`config.mk`:
```
export PLATFORM = asap7
export DESIGN_NAME = shift_cmd_gen_flat
export DESIGN_NICKNAME = d
export VERILOG_FILES = /design/src/rtl/shift_cmd_gen_if.sv /design/src/rtl/shift_cmd_gen.sv /design/src/flat_wrapper.sv
export SDC_FILE = /design/constraint.sdc
export NUM_CORES = 1
export LEC_CHECK = 0
export BUFFER_PORTS_ARGS = -buffer_cell BUFx4_ASAP7_75t_R
export CAP_MARGIN = 20
export CORE_MARGIN = 1.5
export CORE_UTILIZATION = 52
export CORNER = TC
export DETAILED_ROUTE_END_ITERATION = 16
export PLACE_DENSITY = 0.85
export SLEW_MARGIN = 20
export SYNTH_ARGS = -nofsm -noshare
export SYNTH_HDL_FRONTEND = slang
export SYNTH_SLANG_ARGS = --single-unit
```
`constraint.sdc`:
```
# times in ps, capacitances in fF
create_clock -name clk -period 250 [get_ports clk]
set_clock_uncertainty 5 [all_clocks]
set_input_delay 12.5 -clock clk [delete_from_list [all_inputs] [get_ports clk]]
set_output_delay 12.5 -clock clk [all_outputs]
set_load 2 [all_outputs]
```
`src/rtl/shift_cmd_gen_if.sv`:
```
// Handshake and command bundle between the lab control logic and shift_cmd_gen.
// The master side requests moves; the slave side is the sequencer itself.
interface shift_cmd_gen_if #(
    parameter int WIDTH = 4
) ();
    localparam int PW = $clog2(WIDTH);

    logic             start;
    logic [PW-1:0]    target;
    logic             abort;
    logic             ready;
    logic             busy;
    logic             done;
    logic             shift_left;
    logic             shift_right;
    logic [PW-1:0]    pos;
    logic [WIDTH-1:0] pattern;

    modport master (
        output start, target, abort,
        input  ready, busy, done, shift_left, shift_right, pos, pattern
    );

    modport slave (
        input  start, target, abort,
        output ready, busy, done, shift_left, shift_right, pos, pattern
    );
endinterface

```
`src/rtl/shift_cmd_gen.sv`:
```
// Issues single-cycle shift_left/shift_right pulses to walk a one-hot shifter to a
// requested position by the shortest route, tracking the shifter position locally.
module shift_cmd_gen #(
    parameter int WIDTH         = 4,
    parameter int SETTLE_CYCLES = 2
) (
    input  logic           clk,
    input  logic           rst,
    shift_cmd_gen_if.slave bus
);
    localparam int PW = $clog2(WIDTH);
    localparam int CW = $clog2(SETTLE_CYCLES + 2);
    localparam logic [CW-1:0] SETTLE_LAST = CW'((SETTLE_CYCLES > 0) ? SETTLE_CYCLES - 1 : 0);

    typedef enum logic [1:0] {
        IDLE,
        STEP,
        SETTLE,
        DONE
    } state_t;

    state_t        state, state_next;
    logic [PW-1:0] pos, pos_next;
    logic [PW-1:0] steps, steps_next;
    logic          dir_left, dir_left_next;
    logic [CW-1:0] settle_cnt, settle_cnt_next;
    logic [PW-1:0] dist_left, dist_right;

    // Both distances wrap naturally in PW bits; a tie is resolved towards left.
    assign dist_left  = bus.target - pos;
    assign dist_right = pos - bus.target;

    always_ff @(posedge clk or posedge rst) begin
        if (rst) begin
            state      <= IDLE;
            pos        <= '0;
            steps      <= '0;
            dir_left   <= 1'b1;
            settle_cnt <= '0;
        end else begin
            state      <= state_next;
            pos        <= pos_next;
            steps      <= steps_next;
            dir_left   <= dir_left_next;
            settle_cnt <= settle_cnt_next;
        end
    end

    always_comb begin
        state_next      = state;
        pos_next        = pos;
        steps_next      = steps;
        dir_left_next   = dir_left;
        settle_cnt_next = settle_cnt;
        case (state)
            IDLE: begin
                if (bus.start) begin
                    if (dist_left == '0) begin
                        state_next = DONE;
                    end else begin
                        dir_left_next = (dist_left <= dist_right);
                        steps_next    = (dist_left <= dist_right) ? dist_left : dist_right;
                        state_next    = STEP;
                    end
                end
            end
            STEP: begin
                // The pulse is already on the wire, so pos follows it even when aborting.
                pos_next   = dir_left ? pos + PW'(1) : pos - PW'(1);
                steps_next = steps - PW'(1);
                if (bus.abort) begin
                    state_next = IDLE;
                end else if (SETTLE_CYCLES > 0) begin
                    state_next      = SETTLE;
                    settle_cnt_next = '0;
                end else if (steps != PW'(1)) begin
                    state_next = STEP;
                end else begin
                    state_next = DONE;
                end
            end
            SETTLE: begin
                if (bus.abort) begin
                    state_next = IDLE;
                end else if (settle_cnt == SETTLE_LAST) begin
                    state_next = (steps != '0) ? STEP : DONE;
                end else begin
                    settle_cnt_next = settle_cnt + CW'(1);
                end
            end
            DONE: begin
                state_next = IDLE;
            end
            default: begin
                state_next = IDLE;
            end
        endcase
    end

    assign bus.ready       = (state == IDLE);
    assign bus.busy        = (state != IDLE);
    assign bus.done        = (state == DONE);
    assign bus.shift_left  = (state == STEP) && dir_left;
    assign bus.shift_right = (state == STEP) && !dir_left;
    assign bus.pos         = pos;
    assign bus.pattern     = {{(WIDTH-1){1'b0}}, 1'b1} << pos;
endmodule

```
`src/flat_wrapper.sv`:
```
// flat-port wrapper written by rule: the top's interface ports become plain ports
module shift_cmd_gen_flat 
#(
    parameter int WIDTH         = 4,
    parameter int SETTLE_CYCLES = 2
)
  (clk, rst, bus_start, bus_target, bus_abort, bus_ready, bus_busy, bus_done, bus_shift_left, bus_shift_right, bus_pos, bus_pattern);
  shift_cmd_gen_if #(.WIDTH(WIDTH)) bus_i ();
  input  logic clk;
  input  logic rst;
  input wire logic [$bits(bus_i.start)-1:0] bus_start;
  input wire logic [$bits(bus_i.target)-1:0] bus_target;
  input wire logic [$bits(bus_i.abort)-1:0] bus_abort;
  output wire logic [$bits(bus_i.ready)-1:0] bus_ready;
  output wire logic [$bits(bus_i.busy)-1:0] bus_busy;
  output wire logic [$bits(bus_i.done)-1:0] bus_done;
  output wire logic [$bits(bus_i.shift_left)-1:0] bus_shift_left;
  output wire logic [$bits(bus_i.shift_right)-1:0] bus_shift_right;
  output wire logic [$bits(bus_i.pos)-1:0] bus_pos;
  output wire logic [$bits(bus_i.pattern)-1:0] bus_pattern;
  assign bus_i.start = bus_start;
  assign bus_i.target = bus_target;
  assign bus_i.abort = bus_abort;
  assign bus_ready = bus_i.ready;
  assign bus_busy = bus_i.busy;
  assign bus_done = bus_i.done;
  assign bus_shift_left = bus_i.shift_left;
  assign bus_shift_right = bus_i.shift_right;
  assign bus_pos = bus_i.pos;
  assign bus_pattern = bus_i.pattern;
  shift_cmd_gen #(.WIDTH(WIDTH), .SETTLE_CYCLES(SETTLE_CYCLES)) u_core (.clk(clk), .rst(rst), .bus(bus_i));
endmodule
```
### After elaboration in Yosys (flattened, before gate mapping)

Index checks and enable logic that the tools add are counted.

| word-level totals | value |
|---|---|
| register bits after elaboration | 9 |
| latch bits | 0 |
| bits in writable memories | 0 |
| bits in read-only memories | 0 |
| input port bits | 6 |
| output and inout bits | 11 |
| logic and storage cells | 53 |
| memories | 0 |

| cells by class | value |
|---|---|
| add/sub/neg operators | 6 |
| $mul | 0 |
| divide/modulo/power cells | 0 |
| magnitude comparators | 1 |
| equal/unequal tests | 10 |
| shift operators | 1 |
| multiplexer cells | 16 |
| bitwise operators | 1 |
| reductions and logical operators | 13 |

Operators with widths:

| kind | number |
|---|---|
| two-way mux 2 bit | 13 |
| inequality test 2 bit, second input constant | 5 |
| case mux 2 bit (2 select lines) | 2 |
| case mux 2 bit (4 select lines) | 1 |
| nonzero test 2 bit | 4 |
| AND reduction 3 bit | 2 |
| adder 2 x 1 -> 2 bit, second input constant | 2 |
| == test 2 x 1 -> 1 bit, second input constant | 2 |
| == test 2 bit, second input constant | 2 |
| logical NOT 2 bit | 2 |
| AND reduction 4 bit | 1 |
| left shift 1 x 2 -> 4 bit, first input constant | 1 |
| subtractor 2 x 1 -> 2 bit, second input constant | 2 |
| subtractor 2 bit | 2 |
| inequality test 3 x 2 -> 1 bit, second input constant | 1 |
| <= comparator 2 bit | 1 |
| logical AND 1 bit | 2 |
| AND reduction 2 bit | 1 |
| logical NOT 1 bit | 1 |
| NOT 1 bit | 1 |

### Longest topological paths before layout

Gate-level depths: netlist (run 1).

| logic depth | value |
|---|---|
| depth after elaboration | 6 |
| depth in mapped cells | 5 |
| gate-level depth less buffers | 4 |

### Least setup slack after synthesis (run 1)

OpenSTA, ideal clock, no wires.

| path | value |
|---|---|
| path type | flip-flop to flip-flop |
| start | register u_core.state[0] |
| end | register u_core.state[1] |
| setup time | 8.6 ps |
| arrival time | 196.0 ps |
| required time | 236.4 ps |
| path slack | 40.4 ps |
| stages on the path, launching flop included | 4 |
| buffers on the path | 0 |
| period minus slack after synthesis | 209.6 ps |
| cells stage by stage | DFFASRHQNx1 -> OA211x2 -> OA21x2 -> AO221x2 |

| on the way | value |
|---|---|
| longest elaborated chain between the ends | 3 |
| elaborated cells between the ends (all ways) | 8 |
| classes of those cells | 5 x eq/ne; 1 x mux; 2 x reduce/logical |

Ends and longest elaborated chain:

| item | line | source |
|---|---|---|
| start: declaration | shift_cmd_gen.sv:22 | `state_t state, state_next;` |
| start signal: assignment | shift_cmd_gen.sv:41 | `state <= state_next;` |
| == test 2 bit or logical NOT 2 bit (tied branches) | shift_cmd_gen.sv:55 | `case (state)` |
| inequality test 3 x 2 -> 1 bit (no source line) or inequality test 2 bit (tied branches) | n/a |  |
| AND reduction 2 bit (no source line) | n/a |  |

Parallel ways exist; a longest one is shown, timed or not.
A chain may end at the register's enable or synchronous reset.

### Worst setup path after layout (run 1)

| path | value |
|---|---|
| start | register u_core.state[0] |
| end | output bus_shift_left |

| on the way | value |
|---|---|
| longest elaborated chain between the ends | 2 |

Ends and longest elaborated chain:

| item | line | source |
|---|---|---|
| == test 2 x 1 -> 1 bit | shift_cmd_gen.sv:103 | `assign bus.shift_left = (state == STEP) && dir_left;` |
| logical AND 1 bit | shift_cmd_gen.sv:103 |  |
| end: declaration | flat_wrapper.sv:17 | `output wire logic [$bits(bus_i.shift_left)-1:0] bus_shift_left;` |

No other way between the ends.

==> results of run 1 <==
[cell families after synthesis]
group,Yosys count,share of synthesized area (%)
simple gates,26,25.1
buf+inv,15,10.2
compound gates,12,16.2
flops,9,37.2
xor+xnor,6,10.8
other cells,1,0.477
[critical path, stage by stage (launching register included)]
cell and delay [ps]:
DFFASRHQNx1 88, INVx4 20, NAND2x1 25, NOR2x1 13, BUFx4 30
[area by class of cell]
| cell class | instances | area share (%) |
|---|---|---|
| timing repair buffer | 20 | 16.0 |
| sequential | 9 | 27.8 |
| clock buffer | 4 | 2.37 |
| inverter | 12 | 4.63 |
| tap | 30 | 7.12 |
| multi-input combinational | 44 | 38.9 |
| tie | 9 | 3.20 |
[routing by layer]
layer	track usage [%]	routed length, um	vias up
M7	0	0	-
M6	0	0	0
M5	2.08	12	0
M4	1.88	13	18
M3	9.20	91	39
M2	7.85	55	373
M1	-	-	271
[flip-flops by register name (all words and copies together), names as in the netlist]
name               flops
u_core.dir_left        1
u_core.state           2
u_core.steps           2
u_core.bus.pos         2
u_core.settle_cnt      2
[worst max-delay path by stage]
stage / slack, ps / endpoint / cells past startpoint / from
after global placement: 37 / u_core.state[1] / 3 / u_core.state[0]
after floorplan: 40 / u_core.state[1] / 3 / u_core.state[0]
after CTS: 18 / bus_shift_left / 4 / u_core.state[0]
after detailed placement: 35 / u_core.state[1] / 4 / u_core.bus.pos[1]
final: 16 / bus_shift_left / 4 / u_core.state[0]
after global routing: 9 / bus_shift_left / 4 / u_core.state[0]
[report_power, final]
| part | internal [uW] | switching [uW] | leakage, uW |
|---|---|---|---|
| Combinational | 111 | 89.9 | 0.00697 |
| Sequential | 65.4 | 25.5 | 0.00153 |
| Clock | 16.2 | 15.5 | 0.000273 |
[through the flow]
stage | area (um2) | std cells | worst slack, ps | utilization [%] | total power (uW)
3_5_place_dp | 11.8 | 122 | 35.1 | 70.3 | 290
5_1_grt | 12.3 | 128 | 8.63 | 73.0 | 335
2_1_floorplan | 9.52 | 77 | 40.4 | - | 242
3_3_place_gp | 11.8 | 122 | 37.2 | 70.3 | 288
4_1_cts | 12.3 | 128 | 18.0 | 73.0 | 325
6_report | 12.3 | 128 | 16.5 | 73.0 | 324
[cell usage in the layout (no fill, tap or decap), types with 4 or more instances in the layout]
master and count:
BUFx4 16, NAND2x1 5, AND2x2 6, INVx1 11, BUFx2 5, TIEHIx1 9
AND3x1 6, DFFASRHQNx1 9, NOR2x1 4
[repair_timing]
item                                    4_1_cts  5_1_grt
endpoints found under the setup margin        1        0
resized for setup                             0        0
setup buffers                                 1        0
hold buffers                                  1        0
hold endpoints to repair                      8        0
==> results.tsv, run 1 <==
metric	value	unit
DRC	0	
critical path endpoint category	output port	
largest net degree at the start of global routing	10	
fmax	4.28	GHz
Max-cap violations	0	
R2R Setup Slk	32	ps
multi-input logic area	4.78	um2
Post-Syn Area	9.17	um2
max-slew headroom at the worst pin	74.2	%
Hold WC Path Type	input port to flip-flop	
fin crit period	234	ps
diodes inserted	0	
top post-synthesis cells by count	INVx1, DFFASRHQNx1, AND2x2, AND3x1, NAND2x1	
Setup CP Type	flip-flop to output port	
fillers	89	
Hold Crit Start	bus_abort	
first-pass GRT wire length	284	um
Die Wd	7.20	um
Layout Nets	105	
ranking of synthesized cells by area	DFFASRHQNx1, AND2x2, AND3x1, INVx1, XNOR2x2	
Final Slew Violations	0	
Antenna Nets Post-Route	0	
setup violators final	0	
hold path cells	3	
Area Growth Syn to Fin	34.0	%
Clock Latency Late Sink	39	ps
Reg-to-Reg Start	u_core.state[0]	
Detailed Routing Iterations Pass 1	2	
Peak VDD IR	7870	uV
crit start category	flip-flop	
most numerous cell in the Yosys netlist	INVx1	
clock-pin slew on the worst setup and hold paths	19	ps
worst hold slack	0.785	ps
routability cong.	0.501	
Worst Reg-to-Reg Cells	4	
pwr dens	26300	mW/mm2
CTS tree	built	
total congestion overflow	0	
sequential area share after synthesis	37.2	%
RSZ-0062 raised after global routing	false	
die area	51.8	um2
register area	3.41	um2
Die Y	7.20	um
Most used DFF post-synth	DFFASRHQNx1	
vias in the first global route	638	
Post-Syn Instances	69	
Routed WL per cell	1.35	um
TNS Setup	0	ps
clk root buf	BUFx2	
row count	15	
post-synthesis async set-or-reset flop share	100	%
Total GRT Usage	4.33	%
CP Data Required Time	233	ps
reg-to-reg endpoint	u_core.steps[1]	
clock tree sinks	9	
status	finished, final reports clean	
Max H-tree Level	1	
DR iter-0 viols	9	
number of synthesized register bits	9	
final hold viol count	0	
Synth area leader	DFFASRHQNx1	
share of cells above drive strength 1	42.9	%
WHS Endpoint	u_core.settle_cnt[0]	
Vias/cell	5.48	
Pleak	0.00878	uW
Synth top area share	37.2	%
CP arrival	216	ps
CTS Buffer Depth	2	
Detailed Place HPWL	140	um
CTS Buf Count	3	
Post-Syn Area per Cell	0.133	um2
post-synthesis cell type count	27	
Least-Margin Pin Slew	82.5	ps
wirelength, routed	173	um
synth warn	1	
Critical Path Fanout Max	7	
Initial Utilization	54.5	%
IO buf count	16	
Final period util	93.4	%
number of I/O pins	17	
Core Area	16.8	um2
DR vias	701	
No activity file was read; power rests on OpenSTA's default activity.
==> run 2: changes to the inputs <==
--- a/config.mk
+++ b/config.mk
@@ -12,6 +12,7 @@
 export CORNER = TC
 export DETAILED_ROUTE_END_ITERATION = 16
 export PLACE_DENSITY = 0.85
+export REMOVE_ABC_BUFFERS = 1
 export SLEW_MARGIN = 20
 export SYNTH_ARGS = -nofsm -noshare
 export SYNTH_HDL_FRONTEND = slang
==> run 2 against run 1 <==
Net effect:
- via count is 3.0% higher
- core utilization stayed put
- clock power hardly changed
- largest power group unchanged
==> results.tsv, run 2 (synthesis results as in run 1) <==
metric	value	unit	change
Total GRT Usage	4.53	%	+0.20 points
most common cell after layout, fill and taps aside	BUFx4		
RSZ-0062 raised after global routing	false		
Layout Cells excl Fill	128		unchanged
IO buf count	16		unchanged
Hold Crit Start	bus_abort		
DR vias	722		+3.0%
vias in the first global route	695		+8.9%
Detailed Place HPWL	141	um	+0.86%
setup violators final	0		unchanged
crit start category	flip-flop		
row count	15		unchanged
Area Growth Syn to Fin	34.0	%	unchanged
TNS Setup	0	ps	unchanged
final hold viol count	0		unchanged
Die Y	7.20	um	unchanged
share of cells above drive strength 1	42.9	%	unchanged
R2R Setup Slk	31	ps	-2 ps
DRC	0		unchanged
reg-to-reg endpoint	u_core.state[1]		
clock-pin slew on the worst setup and hold paths	19	ps	about the same
status	finished, final reports clean		
routability cong.	0.483		-3.8%
first-pass GRT wire length	290	um	+2.1%
die area	51.8	um2	unchanged
Max-cap violations	0		unchanged
Pleak	0.00878	uW	unchanged
Initial Utilization	54.5	%	unchanged
diodes inserted	0		unchanged
CTS Buf Count	3		unchanged
Final Slew Violations	0		unchanged
Clock Latency Late Sink	39	ps	about the same
fin worst setup slack	14.7	ps	-1.75 ps
CP arrival	218	ps	+2 ps
number of I/O pins	17		unchanged
clock tree sinks	9		unchanged
DR iter-0 viols	28		+19
fmax	4.25	GHz	-0.74%
Detailed Routing Iterations Pass 1	2		unchanged
Worst Reg-to-Reg Cells	3		-1
Reg-to-Reg Start	u_core.state[0]		
Hold WC Path Type	input port to flip-flop		
worst hold slack	1.32	ps	+0.539 ps
commonest non-fill, non-tap cells in the layout	BUFx4, INVx1, DFFASRHQNx1, TIEHIx1		
CTS tree	built		
CP Data Required Time	233	ps	about the same
wirelength, routed	174	um	+0.58%
hold path cells	3		unchanged
WHS Endpoint	u_core.settle_cnt[0]		
Max H-tree Level	1		unchanged
largest net degree at the start of global routing	10		unchanged
fin crit period	235	ps	+1.75 ps
total congestion overflow	0		unchanged
clk root buf	BUFx2		
critical path endpoint category	output port		
Die Wd	7.20	um	unchanged
CTS Buffer Depth	2		unchanged
max-slew headroom at the worst pin	75.3	%	+1.1 points
Setup CP Type	flip-flop to output port		
Least-Margin Pin Slew	78.9	ps	-3.54 ps
Vias/cell	5.64		+3.0%
Critical Path Fanout Max	7		unchanged
Routed WL per cell	1.36	um	+0.58%
Final period util	94.1	%	+0.70 points
DP Cell Count	122		unchanged
Final Power	323	uW	about the same
Core Area	16.8	um2	unchanged
Layout Nets	105		unchanged
Peak VDD IR	5980	uV	-24%
Antenna Nets Post-Route	0		unchanged
pwr dens	26300	mW/mm2	about the same
DP Worst Slack	33.0	ps	-2.09 ps
==> run 2: cell counts in the layout (fill, tap and decap cells not counted) <==
No cell type changed its count.
==> run 2: report_power, final <==
part           internal, uW  switching, uW
registers              65.4           26.9
clock network          16.2           15.2
logic                   111           88.4
total                   193            131
==> run 2: worst max-delay path by stage <==
stage / start / end / slack (ps) / cells past startpoint
2_1_floorplan: u_core.state[1] / u_core.state[1] / 28 / 4
3_3_place_gp: u_core.bus.pos[1] / u_core.state[1] / 36 / 4
3_5_place_dp: u_core.state[0] / u_core.state[1] / 33 / 3
4_1_cts: u_core.state[0] / bus_shift_left / 16 / 4
5_1_grt: u_core.state[0] / bus_shift_left / 8 / 4
6_report: u_core.state[0] / bus_shift_left / 15 / 4
==> run 2: cell type report <==
class	instances	area (um2)
Fill cell	86	4.55
Timing Repair Buffer	20	1.97
Inverter	12	0.569
Tap cell	30	0.875
Tie cell	9	0.394
Multi-Input combinational cell	44	4.78
Clock buffer	4	0.292
Sequential cell	9	3.41
==> run 2: per-stage QoR <==
step                instance area, um2  utilization (%)
floorplan                         9.16                -
CTS                               12.3             73.0
finish                            12.3             73.0
global placement                  11.8             70.3
detailed placement                11.8             70.3
global route                      12.3             73.0
==> run 2: repair_timing <==
action | CTS | global route
setup buffers | 1 | 0
gates resized for setup | 0 | 0
endpoints found under the hold margin | 9 | 0
setup endpoints to repair | 1 | 0
hold buffers | 1 | 0
==> run 2: layer usage <==
layer  wire (um)  up-vias  track usage [%]
M4            18       22             1.55
M1             -      271                -
M7             0        -                0
M6             0        0                0
M5            14        0             2.83
M3            82       63             8.96
M2            59      366             8.80
==> run 2: worst max-delay path: stages (launching register included) <==
cell and delay (ps):
DFFASRHQNx1 89, INVx4 19, NAND2x1 25, NOR2x1 14, BUFx4 30
==> run 3: changes to the inputs <==
--- a/config.mk
+++ b/config.mk
@@ -5,7 +5,7 @@
 export SDC_FILE = /design/constraint.sdc
 export NUM_CORES = 1
 export LEC_CHECK = 0
-export BUFFER_PORTS_ARGS = -buffer_cell BUFx4_ASAP7_75t_R
+export BUFFER_PORTS_ARGS = -buffer_cell BUFx2_ASAP7_75t_R
 export CAP_MARGIN = 20
 export CORE_MARGIN = 1.5
 export CORE_UTILIZATION = 52
==> run 3 against run 2 <==
Net effect:
- non-clock buffer count grew 3
- flip-flop and latch count is the same
- die area is the same
- global-route usage shrank 0.21 points
- clock power is essentially flat
- design area shrank 1.9%
- cell count grew 2.3%
- worst hold slack gained 8.5 ps
==> results.tsv, run 3 (synthesis results as in run 1) <==
metric	value	unit	change
critical path endpoint category	output port		
DR iter-0 viols	41		+46%
Hold WC Path Type	input port to flip-flop		
Reg-to-Reg Start	u_core.state[1]		
fin crit period	227	ps	-7.92 ps
crit start category	flip-flop		
largest net degree at the start of global routing	11		+1
Die Y	7.20	um	unchanged
DP Cell Count	122		unchanged
CTS tree	built		
DRC	0		unchanged
Clock Latency Late Sink	39	ps	about the same
clock tree sinks	9		unchanged
pwr dens	25800	mW/mm2	-2.0%
Detailed Routing Iterations Pass 1	2		unchanged
Vias/cell	5.26		-6.8%
Layout Cells excl Fill	131		+2.3%
number of I/O pins	17		unchanged
RSZ-0062 raised after global routing	false		
post-CTS sizing	0		unchanged
DR vias	689		-4.6%
Least-Margin Pin Slew	80.3	ps	+1.34 ps
clock-pin slew on the worst setup and hold paths	18	ps	about the same
die area	51.8	um2	unchanged
dpl cell area	11.4	um2	-3.9%
Max-cap violations	0		unchanged
crit path capture	bus_shift_left		
total congestion overflow	0		unchanged
max-slew headroom at the worst pin	74.9	%	-0.42 points
IO buf count	16		unchanged
fillers	89		+3.5%
Pleak	0.00810	uW	-7.8%
final hold viol count	0		unchanged
routability cong.	0.467		-3.3%
Layout Nets	108		+2.9%
clk root buf	BUFx2		
status	finished, final reports clean		
fmax	4.40	GHz	+3.5%
Initial Utilization	54.5	%	unchanged
Worst Reg-to-Reg Cells	4		+1
setup violators final	0		unchanged
Peak VDD IR	6050	uV	+1.2%
CTS Buf Count	3		unchanged
Critical Path Fanout Max	7		unchanged
Area Growth Syn to Fin	31.5	%	
Detailed Place HPWL	134	um	-5.0%
worst setup path start	u_core.state[0]		
diodes inserted	0		unchanged
Die Wd	7.20	um	unchanged
CTS Buffer Depth	2		unchanged
commonest non-fill, non-tap cells in the layout	BUFx2, INVx1, DFFASRHQNx1, TIEHIx1		
Routed WL per cell	1.31	um	-3.4%
Max H-tree Level	1		unchanged
Total GRT Usage	4.32	%	-0.21 points
most common cell after layout, fill and taps aside	BUFx2		
wirelength, routed	172	um	-1.1%
Setup CP Type	flip-flop to output port		
reg-to-reg endpoint	u_core.steps[1]		
share of cells above drive strength 1	44.6	%	+1.7 points
Core Area	16.8	um2	unchanged
CP arrival	210	ps	-8 ps
Antenna Nets Post-Route	0		unchanged
Final period util	90.9	%	-3.2 points
first-pass GRT wire length	273	um	-5.9%
TNS Setup	0	ps	unchanged
Final Slew Violations	0		unchanged
vias in the first global route	658		-5.3%
row count	15		unchanged
CP Data Required Time	233	ps	about the same
R2R Setup Slk	29	ps	-2 ps
Final Cell Area	12.1	um2	-1.9%
-- run 3: power breakdown --
group / switching (uW) / total [uW] / internal, uW
clock network: 15.2 / 31.4 / 16.2
logic: 87.2 / 186 / 98.4
registers: 28.5 / 93.9 / 65.4
-- run 3: timing repair --
| action | CTS | global route |
|---|---|---|
| setup endpoints to repair | 0 | 1 |
| hold buffers | 3 | 0 |
| setup buffers | 0 | 2 |
| endpoints found under the hold margin | 10 | 0 |
-- run 3: metrics by stage --
| step | setup WS [ps] | hold slack (ps) | utilization, % | total power, uW |
|---|---|---|---|---|
| floorplan | 27.6 | 5.69 | - | 227 |
| global placement | 36.9 | 27.0 | 67.5 | 272 |
| detailed placement | 33.6 | 28.0 | 67.5 | 275 |
| CTS | 2.93 | 9.65 | 70.6 | 306 |
| global route | 14.2 | 8.40 | 71.6 | 323 |
| finish | 22.6 | 9.79 | 71.6 | 311 |
-- run 3: per-layer routing --
metal  GRT usage (%)  routed length (um)  vias up
M2              8.45                  62      354
M1                 -                   -      277
M3              7.71                  81       42
M5              3.66                  16        0
M7                 0                   0        -
M4              1.55                  12       16
M6                 0                   0        0
-- run 3: worst max-delay path, stage by stage (launching register included) --
cell and delay (ps):
DFFASRHQNx1 87, INVx4 19, NAND2x1 25, NOR2x1 13, BUFx2 25
-- run 3: area by class of cell --
| class | instances | area, um2 | area share, % |
|---|---|---|---|
| multi-input cells | 44 | 4.78 | 39.7 |
| inverters | 12 | 0.569 | 4.72 |
| clock buffers | 4 | 0.292 | 2.42 |
| repair buffers | 23 | 1.74 | 14.4 |
| well taps | 30 | 0.875 | 7.26 |
| tie cells | 9 | 0.394 | 3.26 |
| flip-flops and latches | 9 | 3.41 | 28.3 |
-- run 3: worst min path at each step --
stage	startpoint	end	slack, ps	depth (start not counted)
global route	bus_start	u_core.state[0]	8	3
CTS	bus_start	u_core.state[0]	10	3
floorplan	rst	u_core.bus.pos[0]	6	1
global placement	rst	u_core.settle_cnt[0]	27	2
finish	bus_start	u_core.state[0]	10	3
detailed placement	rst	u_core.settle_cnt[0]	28	2
